### src/rtl/ball_motion_engine.sv
// Frame-rate pong ball physics: wall/paddle reflection, miss detection,
// scoring and serve/hold/game-over sequencing.
module ball_motion_engine #(
  parameter logic [15:0] SPEED_X       = 16'd4,
  parameter logic [15:0] SPEED_Y       = 16'd2,
  parameter logic [15:0] PADDLE_HEIGHT = 16'd100,
  parameter logic [7:0]  HOLD_TICKS    = 8'd30,
  parameter logic [3:0]  WIN_SCORE     = 4'd9
) (
  input  logic        clk,
  input  logic        rst,
  input  logic        tick,
  input  logic        serve,
  input  logic [31:0] dimensions,
  input  logic [31:0] leftPaddle,
  input  logic [31:0] rightPaddle,
  output logic [31:0] ballPosition,
  output logic [3:0]  scoreLeft,
  output logic [3:0]  scoreRight,
  output logic        pointPulse,
  output logic        inPlay,
  output logic        gameOver
);

  typedef enum logic [1:0] {IDLE, PLAY, SCORED, OVER} state_t;

  state_t      state;
  state_t      next_state;

  logic [15:0] ball_x;
  logic [15:0] ball_y;
  logic        dir_x;
  logic        dir_y;
  logic [3:0]  score_left;
  logic [3:0]  score_right;
  logic        point_pulse;
  logic [7:0]  hold_cnt;

  logic [15:0] height;
  logic [15:0] centre_x;
  logic [15:0] centre_y;
  logic [15:0] left_x;
  logic [15:0] left_y;
  logic [15:0] right_x;
  logic [15:0] right_y;
  logic        unused_bits;

  logic [15:0] x_next;
  logic [15:0] y_next;
  logic        dir_x_next;
  logic        dir_y_next;
  logic        left_hit;
  logic        right_hit;
  logic        miss_left;
  logic        miss_right;
  logic        hold_last;
  logic        someone_won;

  assign height      = dimensions[15:0];
  assign centre_x    = {1'b0, dimensions[31:17]};
  assign centre_y    = {1'b0, dimensions[15:1]};
  assign left_x      = leftPaddle[31:16];
  assign left_y      = leftPaddle[15:0];
  assign right_x     = rightPaddle[31:16];
  assign right_y     = rightPaddle[15:0];
  assign unused_bits = dimensions[16];

  // Paddle span is inclusive at both ends; compare in 17 bits so top+height cannot wrap.
  assign left_hit  = ({1'b0, left_y} <= {1'b0, ball_y}) &&
                     ({1'b0, ball_y} <= ({1'b0, left_y} + {1'b0, PADDLE_HEIGHT}));
  assign right_hit = ({1'b0, right_y} <= {1'b0, ball_y}) &&
                     ({1'b0, ball_y} <= ({1'b0, right_y} + {1'b0, PADDLE_HEIGHT}));

  assign hold_last   = (hold_cnt == (HOLD_TICKS - 8'd1));
  assign someone_won = (score_left == WIN_SCORE) || (score_right == WIN_SCORE);

  always_comb begin
    y_next     = ball_y;
    dir_y_next = dir_y;
    if (!dir_y) begin
      if (ball_y < SPEED_Y) begin
        dir_y_next = 1'b1;
      end else begin
        y_next = ball_y - SPEED_Y;
      end
    end else begin
      if (({1'b0, ball_y} + {1'b0, SPEED_Y}) > ({1'b0, height} - 17'd1)) begin
        dir_y_next = 1'b0;
      end else begin
        y_next = ball_y + SPEED_Y;
      end
    end
  end

  // On a miss dx already points at the conceding side, so it is simply left alone.
  always_comb begin
    x_next     = ball_x;
    dir_x_next = dir_x;
    miss_left  = 1'b0;
    miss_right = 1'b0;
    if (!dir_x) begin
      if ({1'b0, ball_x} <= ({1'b0, left_x} + {1'b0, SPEED_X})) begin
        if (left_hit) begin
          dir_x_next = 1'b1;
        end else begin
          miss_left = 1'b1;
        end
      end else begin
        x_next = ball_x - SPEED_X;
      end
    end else begin
      if (({1'b0, ball_x} + {1'b0, SPEED_X}) >= {1'b0, right_x}) begin
        if (right_hit) begin
          dir_x_next = 1'b0;
        end else begin
          miss_right = 1'b1;
        end
      end else begin
        x_next = ball_x + SPEED_X;
      end
    end
  end

  always_ff @(posedge clk) begin
    if (!rst) begin
      state <= IDLE;
    end else begin
      state <= next_state;
    end
  end

  always_comb begin
    next_state = state;
    case (state)
      IDLE: begin
        if (serve) begin
          next_state = PLAY;
        end
      end
      PLAY: begin
        if (tick && (miss_left || miss_right)) begin
          next_state = SCORED;
        end
      end
      SCORED: begin
        if (tick && hold_last) begin
          next_state = someone_won ? OVER : IDLE;
        end
      end
      default: next_state = state;
    endcase
  end

  always_comb begin
    inPlay   = (state == PLAY);
    gameOver = (state == OVER);
  end

  always_ff @(posedge clk) begin
    if (!rst) begin
      ball_x      <= centre_x;
      ball_y      <= centre_y;
      dir_x       <= 1'b1;
      dir_y       <= 1'b1;
      score_left  <= 4'd0;
      score_right <= 4'd0;
      point_pulse <= 1'b0;
      hold_cnt    <= 8'd0;
    end else begin
      point_pulse <= 1'b0;
      case (state)
        IDLE: begin
          ball_x <= centre_x;
          ball_y <= centre_y;
        end
        PLAY: begin
          if (tick) begin
            ball_x <= x_next;
            ball_y <= y_next;
            dir_x  <= dir_x_next;
            dir_y  <= dir_y_next;
            if (miss_left) begin
              score_right <= score_right + 4'd1;
              point_pulse <= 1'b1;
            end
            if (miss_right) begin
              score_left  <= score_left + 4'd1;
              point_pulse <= 1'b1;
            end
          end
        end
        SCORED: begin
          if (tick) begin
            if (hold_last) begin
              hold_cnt <= 8'd0;
              if (!someone_won) begin
                ball_x <= centre_x;
                ball_y <= centre_y;
              end
            end else begin
              hold_cnt <= hold_cnt + 8'd1;
            end
          end
        end
        default: begin
        end
      endcase
    end
  end

  assign ballPosition = {ball_x, ball_y};
  assign scoreLeft    = score_left;
  assign scoreRight   = score_right;
  assign pointPulse   = point_pulse;

endmodule

### config.mk
export PLATFORM = asap7
export DESIGN_NAME = ball_motion_engine
export DESIGN_NICKNAME = d
export VERILOG_FILES = /design/src/rtl/ball_motion_engine.sv
export SDC_FILE = /design/constraint.sdc
export NUM_CORES = 1
export LEC_CHECK = 0
export ABC_CLOCK_PERIOD_IN_PS = 525
export BUFFER_PORTS_ARGS = -buffer_cell BUFx4_ASAP7_75t_R
export CORE_MARGIN = 2.5
export CORE_UTILIZATION = 57
export CORNER = BC
export CTS_CLUSTER_DIAMETER = 30
export DETAILED_ROUTE_END_ITERATION = 10
export GPL_TIMING_DRIVEN = 0
export PLACE_DENSITY = 0.93
export SKIP_CTS_REPAIR_TIMING = 1
export SLEW_MARGIN = 20
export SYNTH_ARGS = -nofsm -noshare
export SYNTH_HDL_FRONTEND = slang
export SYNTH_SLANG_ARGS = --single-unit
### constraint.sdc
# times in ps, capacitances in fF
create_clock -name clk -period 525 [get_ports clk]
set_clock_uncertainty 5 [all_clocks]
set_input_delay 105 -clock clk [delete_from_list [all_inputs] [get_ports clk]]
set_output_delay 105 -clock clk [all_outputs]
set_load 10 [all_outputs]
======== Word level (Yosys, flattened, before mapping) ========
Cells that the tools add are included.
storage, ports and cells
  word-level logic and storage cells ...... 115
  register bits ........................... 53
  input port bits ......................... 100
  output and inout port bits .............. 43
cells by class
  eq/ne operators ......................... 26
  $add $sub $neg .......................... 13
  reduce and logical (&&, ||, !) cells .... 18
  mux-type cells .......................... 39
  $lt $le $gt $ge ......................... 8
operator list
  operator                                                                        count
  16-bit two-way mux                                                              14
  16-bit case mux with 3 select lines                                             2
  16-bit by 17-bit less-or-equal comparator with 1-bit output                     3
  16-bit by 3-bit adder with 17-bit output (second input constant)                2
  16-bit by 7-bit adder with 17-bit output (second input constant)                2
  16-bit less-or-equal comparator                                                 2
  15-bit two-way mux                                                              2
  7-bit AND reduction                                                             4
  3-bit inequality test (second input constant)                                   8
  16-bit by 2-bit adder with 17-bit output (second input constant)                1
  17-bit by 16-bit >= comparator with 1-bit output                                1
  17-bit > comparator                                                             1
  16-bit by 1-bit subtractor with 17-bit output (second input constant)           1
  16-bit by 2-bit adder with 16-bit output (second input constant)                1
  16-bit by 3-bit adder with 16-bit output (second input constant)                1
  16-bit by 2-bit less-than comparator with 1-bit output (second input constant)  1
  4-bit inequality test (second input constant)                                   4
  16-bit by 2-bit subtractor with 16-bit output (second input constant)           1
  16-bit by 3-bit subtractor with 16-bit output (second input constant)           1
  1-bit two-way mux                                                               15
  2-bit inequality test (second input constant)                                   6
  3-bit AND reduction                                                             3
  4-bit by 1-bit adder with 4-bit output (second input constant)                  2
  8-bit by 1-bit adder with 8-bit output (second input constant)                  1
  15 further kinds                                                                25

======== Logic depth before layout (Yosys ltp) ========
Gate-level depths: netlist of the first run.
  word-level depth ........................ 10
  depth in mapped cells ................... 18
  gate-level depth less buffers ........... 17

======== Worst setup path before layout of the first run ========
Ideal clock, no wire load.
  path kind ............................... input to register
  start ................................... in dimensions[0]
  end ..................................... reg ball_y[11]
  required time ........................... 505.0 ps
  stages .................................. 15
  path buffers ............................ 5
  data arrival time ....................... 409.1 ps
  slack ................................... 95.9 ps
  setup time .............................. 15.0 ps
  cell sequence ........................... BUFx6f -> OR5x1 -> BUFx6f -> OR3x1 -> BUFx6f -> OR3x1 -> BUFx6f -> OA211x2 -> OA31x2 -> AO32x1 -> OR2x2 -> OA21x2 -> NAND2x1 -> BUFx4f -> AO21x2
on the way
  longest elaborated chain between the ends .. 4
RTL lines
  what                                           line  RTL
  start, declared                                14    input logic [31:0] dimensions,
  16-bit by 1-bit subtractor with 17-bit output  87    if (({1'b0, ball_y} + {1'b0, SPEED_Y}) > ({1'b0, height} - 17'd1)) begin
  17-bit > comparator                            87
  4-bit inequality test (no line)                --
  7-bit AND reduction (no line)                  --
  end signal, assigned                           162   ball_y <= centre_y;
  end signal, assigned                           174   ball_y <= centre_y;
  end signal, assigned                           179   ball_y <= y_next;
  end, declared                                  31    logic [15:0] ball_y;
Every way passes these cells.
A chain may end at the register's enable or synchronous reset.

======== Worst setup path in the final report of the first run ========
  start ................................... reg dir_x
  end ..................................... reg ball_x[14]
on the way
  longest elaborated chain between the ends .. 4
  elaborated cells between the ends (all ways) .. 7
  those cells by class .................... eq/ne (2); mux (4); reduce/logical (1)
RTL lines
  what                                 line  RTL
  start, declared                      32    logic dir_x;
  start signal, assigned               180   dir_x <= dir_x_next;
  16-bit two-way mux                   101   if (!dir_x) begin
  16-bit two-way mux                   177   if (tick) begin
  16-bit case mux with 3 select lines  171   case (state)
  15-bit two-way mux                   160   if (!rst) begin
  end signal, assigned                 161   ball_x <= centre_x;
  end signal, assigned                 173   ball_x <= centre_x;
  end signal, assigned                 178   ball_x <= x_next;
  end, declared                        30    logic [15:0] ball_x;
Several ways; a longest one is shown, not always the timed one. The select of a mux whose other input is x is not followed.

==> flow_metrics.tcl, run 1 <==
set metrics [dict create \
    cp.required_ps 560 \
    setup_viol 0 \
    vdd_drop_max_uv 3660 \
    finalMaxSlewViolations 0 \
    grt_overflow 0 \
    fin_tns_setup_ps 0 \
    wl_m3_mm 1.62 \
    wire_per_inst_um 2.41 \
    grt_use_total 0.0960 \
    post-route-period-util 0.850 \
    cts_root_buffer "BUFx4" \
    worst-path-buf-inv 6 \
    clk_latency_ps 48 \
    vias_per_cell 8.45 \
    cts_buffers 5 \
    placementRows 56 \
    die-height_um 20.3 \
    vias 12100 \
    start_util 0.580 \
    synth_nets 1294 \
    wl_m4_um 507 \
    dieArea_um2 414 \
    io_buffer_count 119 \
    synth_top_area_cell "DFFHQNx1" \
    synth_flop_cell "DFFHQNx1" \
    syn_area_per_cell_um2 0.113 \
    cp-end-kind "flop" \
    grt_setup_unrepaired "no" \
    cts.sinks 53 \
    yosysTopAreaCellShare 0.115 \
    synthArstFlopShare 0 \
    clk_pin_slew_worst_paths_ps 23 \
    slew_headroom 0.638 \
    final_antenna_net_count 0 \
    drv_cap 0 \
    dr.pass1.iters 4 \
    worstMarginPinSlew_ps 116 \
    gp_congestion 0.591 \
    place_hpwl_mm 2.86 \
    hp-class "reg -> reg" \
    routed_wl_mm 3.45 \
    diodes 0 \
    crit_path_cell_trace "BUFx2, INVx1, FAx1, INVx1, FAx1, INVx1, FAx1, INVx1, FAx1, OA21x2, OAI21x1, FAx1, INVx1, OR5x1, AND3x1, OA211x2, AOI21x1" \
    worstSetupPathType "reg -> reg" \
    power_density_nw_per_um2 10100 \
    drt-m2-wl_mm 1.18 \
    syn_inst 1189 \
    cp_max_fo 11 \
    grt_max_degree 16 \
    yosys_warnings 1 \
    synth.distinct_cells 46 \
    grt_pass1_wl_mm 5.31 \
    worstPathArrival_ps 481 \
    drt_iter0_drc 367 \
    syn_to_final_growth_pct 12.3 \
    drive_above_1_share 0.451 \
    path_delay_family "buffers and inverters" \
    core_area_um2 231 \
    status "completed" \
    syn-cell-area_um2 134 \
    cts_tree "done" \
    htree_levels 2 \
    start_kind "flop" \
    worst_slack_ps 78.8 \
    dpl_worst_slack_ps 70.5 \
    die_w_um 20.3 \
    drcViolationCount 0 \
    cpPeakStageDelay_ps 50 \
    yosysSeqAreaShare 0.115 \
    ys_seq_elements 53 \
    leakagePower_uw 0.100 \
    critPathSlowestCell "INVx1" \
    hold_viol 0 \
    fmax_mhz 2240 \
    final_net_count 1420 \
    first_global_vias 10700 \
    utilization 0.652 \
    pin_count 143 \
    fin_crit_ps 446 \
    clockBufferDepth 2 \
    fillerInstances 1188 \
    ys_top_cells_by_area "DFFHQNx1, XNOR2x2, AO21x1" \
]
[power by group]
part | switching [µW] | leakage [µW] | internal, µW
Combinational | 630 | 0.0912 | 547
Clock | 52.2 | 0.000924 | 52.9
Sequential | 29.5 | 0.00825 | 207
[area by class of cell]
class	instances	area [µm²]	share of cell area
multi-input combinational	948	107	0.709
sequential	53	15.5	0.103
timing repair buffer	119	12.1	0.0807
buffer	99	7.93	0.0527
inverter	89	3.94	0.0261
tap	112	3.27	0.0217
clock buffer	7	1.06	0.00707
[state kept, by name (all words and copies together), names as in the netlist]
name        flops
dir_x           1
dir_y           1
scoreLeft       4
ball_x         16
state           2
scoreRight      4
hold_cnt        8
ball_y         16
pointPulse      1
[worst paths after layout]
kind                 end  cells after the start        start  slack, ps
max           ball_x[14]                     17        dir_x         79
min reg2reg  hold_cnt[2]                      2  hold_cnt[2]         43
max reg2reg   ball_x[14]                     17        dir_x         79
min          hold_cnt[2]                      2  hold_cnt[2]         43
[per-layer routing]
| metal | part of all wire | vias up | GRT usage |
|---|---|---|---|
| M1 | - | 4582 | - |
| M2 | 0.34 | 6398 | 0.225 |
| M3 | 0.47 | 969 | 0.192 |
| M4 | 0.15 | 114 | 0.0239 |
| M5 | 0.039 | 0 | 0.0237 |
| M6 | 0 | 0 | 0 |
| M7 | 0 | - | 0 |
[cell usage after synthesis (all sizes together), types with 7 or more instances]
cell type  instances
AND2              85
AND3              62
AND4              31
AND5              14
AO21              97
AO22              21
AO221             19
AO32              14
AOI21             21
AOI211             7
AOI22             14
BUF               99
DFFHQN            53
INV               89
MAJ               11
NAND2             57
NAND3             12
NOR2              43
NOR3              10
OA21              52
OA211             40
OA22              10
OA31               8
OAI21             37
OAI22              8
OR2               33
OR3               68
OR4               37
OR5               13
XNOR2             72
XOR2              26
[cells in the final DEF, fill, tap and decap left out, drive strengths merged, types with 10 or more instances in the layout]
cell	n
AND2	85
AND3	62
AND4	31
AND5	14
AO21	97
AO22	21
AO221	19
AO32	14
AOI21	21
AOI22	14
BUF	225
DFFHQN	53
INV	89
MAJ	11
NAND2	57
NAND3	12
NOR2	43
NOR3	10
OA21	52
OA211	40
OA22	10
OAI21	37
OR2	33
OR3	68
OR4	37
OR5	13
XNOR2	72
XOR2	26
[metrics by stage]
stage                     cells  power [µW]  cell area, µm²  hold slack (ps)
after detailed placement   1420        1410             150             43.1
final                      1427        1520             151             43.4
after global placement     1420        1400             150             42.3
after floorplan            1189        1230             134             41.1
after CTS                  1427        1510             151             43.4
after global routing       1427        1560             151             45.2
[logic make-up after synthesis]
kind of cell	after synthesis	share of synthesized area
AND/OR/NAND/NOR	465	0.329
AO/OA/AOI/OAI	369	0.331
buffers and inverters	188	0.0885
XOR/XNOR	98	0.117
flip-flops	53	0.115
adder cells (fa/ha/maj)	16	0.0184
[worst register-to-register path: cells and delay by family, from the launching register on]
family / cells / stage delay (ps)
flops: 1 / 38
simple gates: 2 / 52
buf+inv: 6 / 139
compound gates: 4 / 69
fa+ha+maj: 5 / 137
Note: power is estimated with default switching activity, not from simulation.
==> run 2, diff against run 1 <==
- ABC_CLOCK_PERIOD_IN_PS: 525 -> 460
- clock period: 525 -> 460 ps (I/O delays scaled with it)
==> run 2 against run 1 <==
Fmax increased by 8.5%. Cell area about the same. Sequential power increased by 14%. Final cell count unchanged. Via count unchanged. Global-route usage unchanged. Clock power increased by 14%. Flip-flop and latch count unchanged. Die area unchanged.
==> flow_metrics.tcl, run 2 (same netlist as run 1, synthesis figures left out) <==
set metrics [dict create \
    grt_use_total 0.0960 \
    setup_viol 0 \
    clockBufferDepth 2 \
    grt_pass1_wl_mm 5.31 \
    final_common_cell "BUFx4" \
    grt_max_degree 16 \
    leakagePower_uw 0.100 \
    gp_congestion 0.591 \
    hold_viol 0 \
    fin_crit_ps 411 \
    fin_tns_setup_ps 0 \
    final_antenna_net_count 0 \
    crit_path_cell_trace "BUFx2, INVx2, FAx1, INVx1, FAx1, INVx1, FAx1, INVx1, FAx1, AO21x1, OAI21x1, FAx1, INVx1, OR5x1, AND3x1, OA211x2, AOI21x1" \
    die-height_um 20.3 \
    clk_pin_slew_worst_paths_ps 23 \
    worst-path-buf-inv 6 \
    die_w_um 20.3 \
    cts.sinks 53 \
    drv_cap 0 \
    finalMaxSlewViolations 0 \
    vias_per_cell 8.45 \
    place_inst 1420 \
    register_area_um2 15.5 \
    slew_headroom 0.808 \
    drive_above_1_share 0.452 \
    start_util 0.580 \
    grt_overflow 0 \
    pin_count 143 \
    worst_slack_ps 48.9 \
    grt_setup_unrepaired "no" \
    final_cells 1427 \
    power_density_nw_per_um2 11500 \
    dr.pass1.iters 4 \
    post-route-period-util 0.894 \
    cp-end-kind "flop" \
    io_buffer_count 119 \
    cp.required_ps 495 \
    place_hpwl_mm 2.86 \
    start_kind "flop" \
    cts_buffers 5 \
    placementRows 56 \
    cp_max_fo 11 \
    most-common-layout-cells "BUFx4, AO21x1, BUFx2" \
    multi_input_area_um2 107 \
    cts_root_buffer "BUFx4" \
    first_global_vias 10700 \
    core_area_um2 231 \
    hp-class "reg -> reg" \
    worstSetupPathType "reg -> reg" \
    wire_per_inst_um 2.41 \
    cts_tree "done" \
    status "completed" \
    path_delay_family "adder cells" \
    critPathSlowestCell "DFFHQNx1" \
    routed_wl_mm 3.45 \
    vias 12100 \
    drt_iter0_drc 367 \
    clk_latency_ps 48 \
    fmax_mhz 2430 \
    worstPathArrival_ps 446 \
    dpl_worst_slack_ps 18.2 \
    total_power_uw 1730 \
    drcViolationCount 0 \
    htree_levels 2 \
    worstMarginPinSlew_ps 61.4 \
    diodes 0 \
    dieArea_um2 414 \
    final_net_count 1420 \
    syn_to_final_growth_pct 12.3 \
    vdd_drop_max_uv 4170 \
    cpPeakStageDelay_ps 38 \
    fillerInstances 1187 \
    top_regs "ball_x x16, ball_y x16, hold_cnt x8" \
    cpMostUsedCell "FAx1" \
]
run 2: changes by cell type in the layout (fill, tap and decap cells not counted):
cell   change
INVx1      -1
INVx2      +1
run 2: worst paths after layout:
check | startpoint | to | slack (ps) | depth (start not counted)
setup / recovery | dir_x | ball_x[14] | 49 | 17
hold / removal | hold_cnt[2] | hold_cnt[2] | 43 | 2
setup reg to reg | dir_x | ball_x[14] | 49 | 17
hold reg to reg | hold_cnt[2] | hold_cnt[2] | 43 | 2
run 2: cell type report:
class	instances	share of cell area
inverter	89	0.0262
sequential	53	0.103
multi-input combinational	948	0.709
clock buffer	7	0.00707
timing repair buffer	119	0.0807
tap	112	0.0217
buffer	99	0.0527
run 2: worst register-to-register path, delay by kind of cell, from the launching register on:
family | cells | stage delay [ps]
buffers and inverters | 6 | 114
adders and majority gates | 5 | 128
AOI/OAI and AO/OA | 4 | 68
and+or+nand+nor | 2 | 52
DFF | 1 | 38
run 2: power by group:
| group | total, µW | internal, µW | switching [µW] |
|---|---|---|---|
| Combinational | 1340 | 624 | 719 |
| Clock | 120 | 60.4 | 59.6 |
| Sequential | 270 | 237 | 33.7 |
| Total | 1730 | 921 | 812 |
run 2: stage by stage:
step	cell area, µm²	hold WS [ps]	utilization
2_1_floorplan	134	41.1	-
3_3_place_gp	150	42.3	0.647
3_5_place_dp	150	43.1	0.647
4_1_cts	151	43.4	0.652
5_1_grt	151	45.2	0.652
6_report	151	43.4	0.652
run 2: per-layer routing:
metal | GRT usage | up-vias | wire [µm]
M7 | 0 | - | 0
M6 | 0 | 0 | 0
M5 | 0.0237 | 0 | 135
M4 | 0.0239 | 114 | 507
M3 | 0.192 | 969 | 1620
M2 | 0.225 | 6398 | 1180
M1 | - | 4582 | -
==> run 3, diff against run 2 <==
- BUFFER_PORTS_ARGS: -buffer_cell BUFx4_ASAP7_75t_R -> -buffer_cell BUFx2_ASAP7_75t_R
- CORE_ASPECT_RATIO: not set -> 0.7
- CTS_BUF_LIST: not set -> BUFx4_ASAP7_75t_R
==> run 3 against run 2 <==
Die area up 0.60%. Power is 2.5% lower. Via count up 2.5%. First-iteration DRC count is 18% lower. Critical path type unchanged. Critical endpoint unchanged.
==> flow_metrics.tcl, run 3 (same netlist as run 1, synthesis figures left out) <==
set metrics [dict create \
    vias 12400 \
    vias_per_cell 8.78 \
    routed_wl_mm 3.69 \
    top_regs "ball_x x16, ball_y x16, hold_cnt x8" \
    hold_viol 0 \
    cts_root_buffer "BUFx4" \
    start_kind "flop" \
    slew_headroom 0.803 \
    htree_levels 2 \
    core_area_um2 227 \
    leakagePower_uw 0.0961 \
    fmax_mhz 2370 \
    holdPathStages 2 \
    final_common_cell "BUFx2" \
    grt_pass1_wl_mm 5.57 \
    grt_use_total 0.101 \
    clockBufferDepth 2 \
    most-common-layout-cells "BUFx2, AO21x1, INVx1" \
    setup_viol 0 \
    status "completed" \
    worstPathArrival_ps 454 \
    fin_tns_setup_ps 0 \
    clk_latency_ps 48 \
    finalMaxSlewViolations 0 \
    drive_above_1_share 0.452 \
    grt_overflow 0 \
    worstSetupPathType "reg -> reg" \
    drt_iter0_drc 301 \
    worstHoldStart "hold_cnt[0]" \
    start_util 0.592 \
    cts_buffers 5 \
    first_global_vias 10700 \
    grt_max_degree 18 \
    io_buffer_count 119 \
    grt_setup_unrepaired "no" \
    dieArea_um2 416 \
    cts_tree "done" \
    post-route-period-util 0.916 \
    die_w_um 23.3 \
    wl_m3_mm 1.54 \
    final_net_count 1420 \
    gp_congestion 0.614 \
    dr.pass1.iters 6 \
    drt-m2-wl_mm 1.29 \
    rrSetupSlack_ps 39 \
    holdWs_ps 43.2 \
    die-height_um 17.8 \
    reg2reg_to "ball_x[14]" \
    placementRows 46 \
    cp-end-kind "flop" \
    wl_m4_um 644 \
    worstMarginPinSlew_ps 62.9 \
    pin_count 143 \
    drv_cap 0 \
    cp_max_fo 11 \
    drcViolationCount 0 \
    r2r-start "dir_x" \
    place_hpwl_mm 3.05 \
    clk_pin_slew_worst_paths_ps 24 \
    fin_crit_ps 421 \
    worstHoldEndpoint "hold_cnt[0]" \
    final_antenna_net_count 0 \
    vdd_drop_max_uv 3360 \
    cts.sinks 53 \
    diodes 0 \
    fillerInstances 1126 \
    wire_per_inst_um 2.62 \
    power_density_nw_per_um2 11600 \
    hp-class "reg -> reg" \
    total_power_uw 1690 \
    cp.required_ps 493 \
    rr_worst_depth 17 \
    syn_to_final_growth_pct 9.06 \
]
==> run 3: changes by cell type in the layout (fill, tap and decap cells not counted), sizes merged <==
cell	before	now
BUF	225	223
INV	89	92
==> run 3: layout make-up <==
class	count	area, µm²	area share
Tap cell	92	2.68	0.0183
Multi-Input combinational cell	948	107	0.730
Sequential cell	53	15.5	0.106
Buffer	99	7.93	0.0542
Inverter	89	3.95	0.0270
Clock buffer	5	0.510	0.00349
Timing Repair Buffer	119	8.68	0.0593
Clock inverter	3	0.262	0.00179
==> run 3: critical path, cell delays in order, from the launching register on <==
cell and delay (ps):
DFFHQNx1 38, BUFx2 22, INVx2 28, FAx1 26, INVx1 14, FAx1 18
INVx1 13, FAx1 22, INVx1 17, FAx1 29, OA21x2 24, OAI21x1 13
FAx1 31, INVx1 17, OR5x1 38, AND3x1 15, OA211x2 22, AOI21x1 10
==> run 3: worst max-delay path by stage <==
stage,startpoint,end,slack (ps),cells after the start
floorplan,dimensions[0],ball_y[11],44,15
CTS,dir_x,ball_x[14],11,17
detailed placement,dir_x,ball_x[14],12,17
global route,dir_x,ball_x[14],25,17
finish,dir_x,ball_x[14],39,17
global placement,dir_x,ball_x[14],15,17
==> run 3: where the power goes <==
group | switching (µW) | leakage, µW | internal (µW)
logic | 730 | 0.0873 | 593
registers | 34.3 | 0.00825 | 237
clock network | 66.1 | 0.000576 | 30.9
==> run 3: layer usage <==
layer  global-route usage  part of all wire
M6                      0                 0
M7                      0                 0
M4                 0.0313              0.17
M2                  0.254              0.35
M3                  0.175              0.42
M5                 0.0359             0.058
==> run 3: metrics by stage <==
step | setup WS [ps] | utilization | area [µm²] | std cells
after global routing | 25.2 | 0.645 | 146 | 1408
after detailed placement | 11.6 | 0.642 | 145 | 1400
after global placement | 15.3 | 0.642 | 145 | 1400
after floorplan | 43.9 | - | 134 | 1189
after CTS | 10.6 | 0.645 | 146 | 1408
final | 38.6 | 0.645 | 146 | 1408
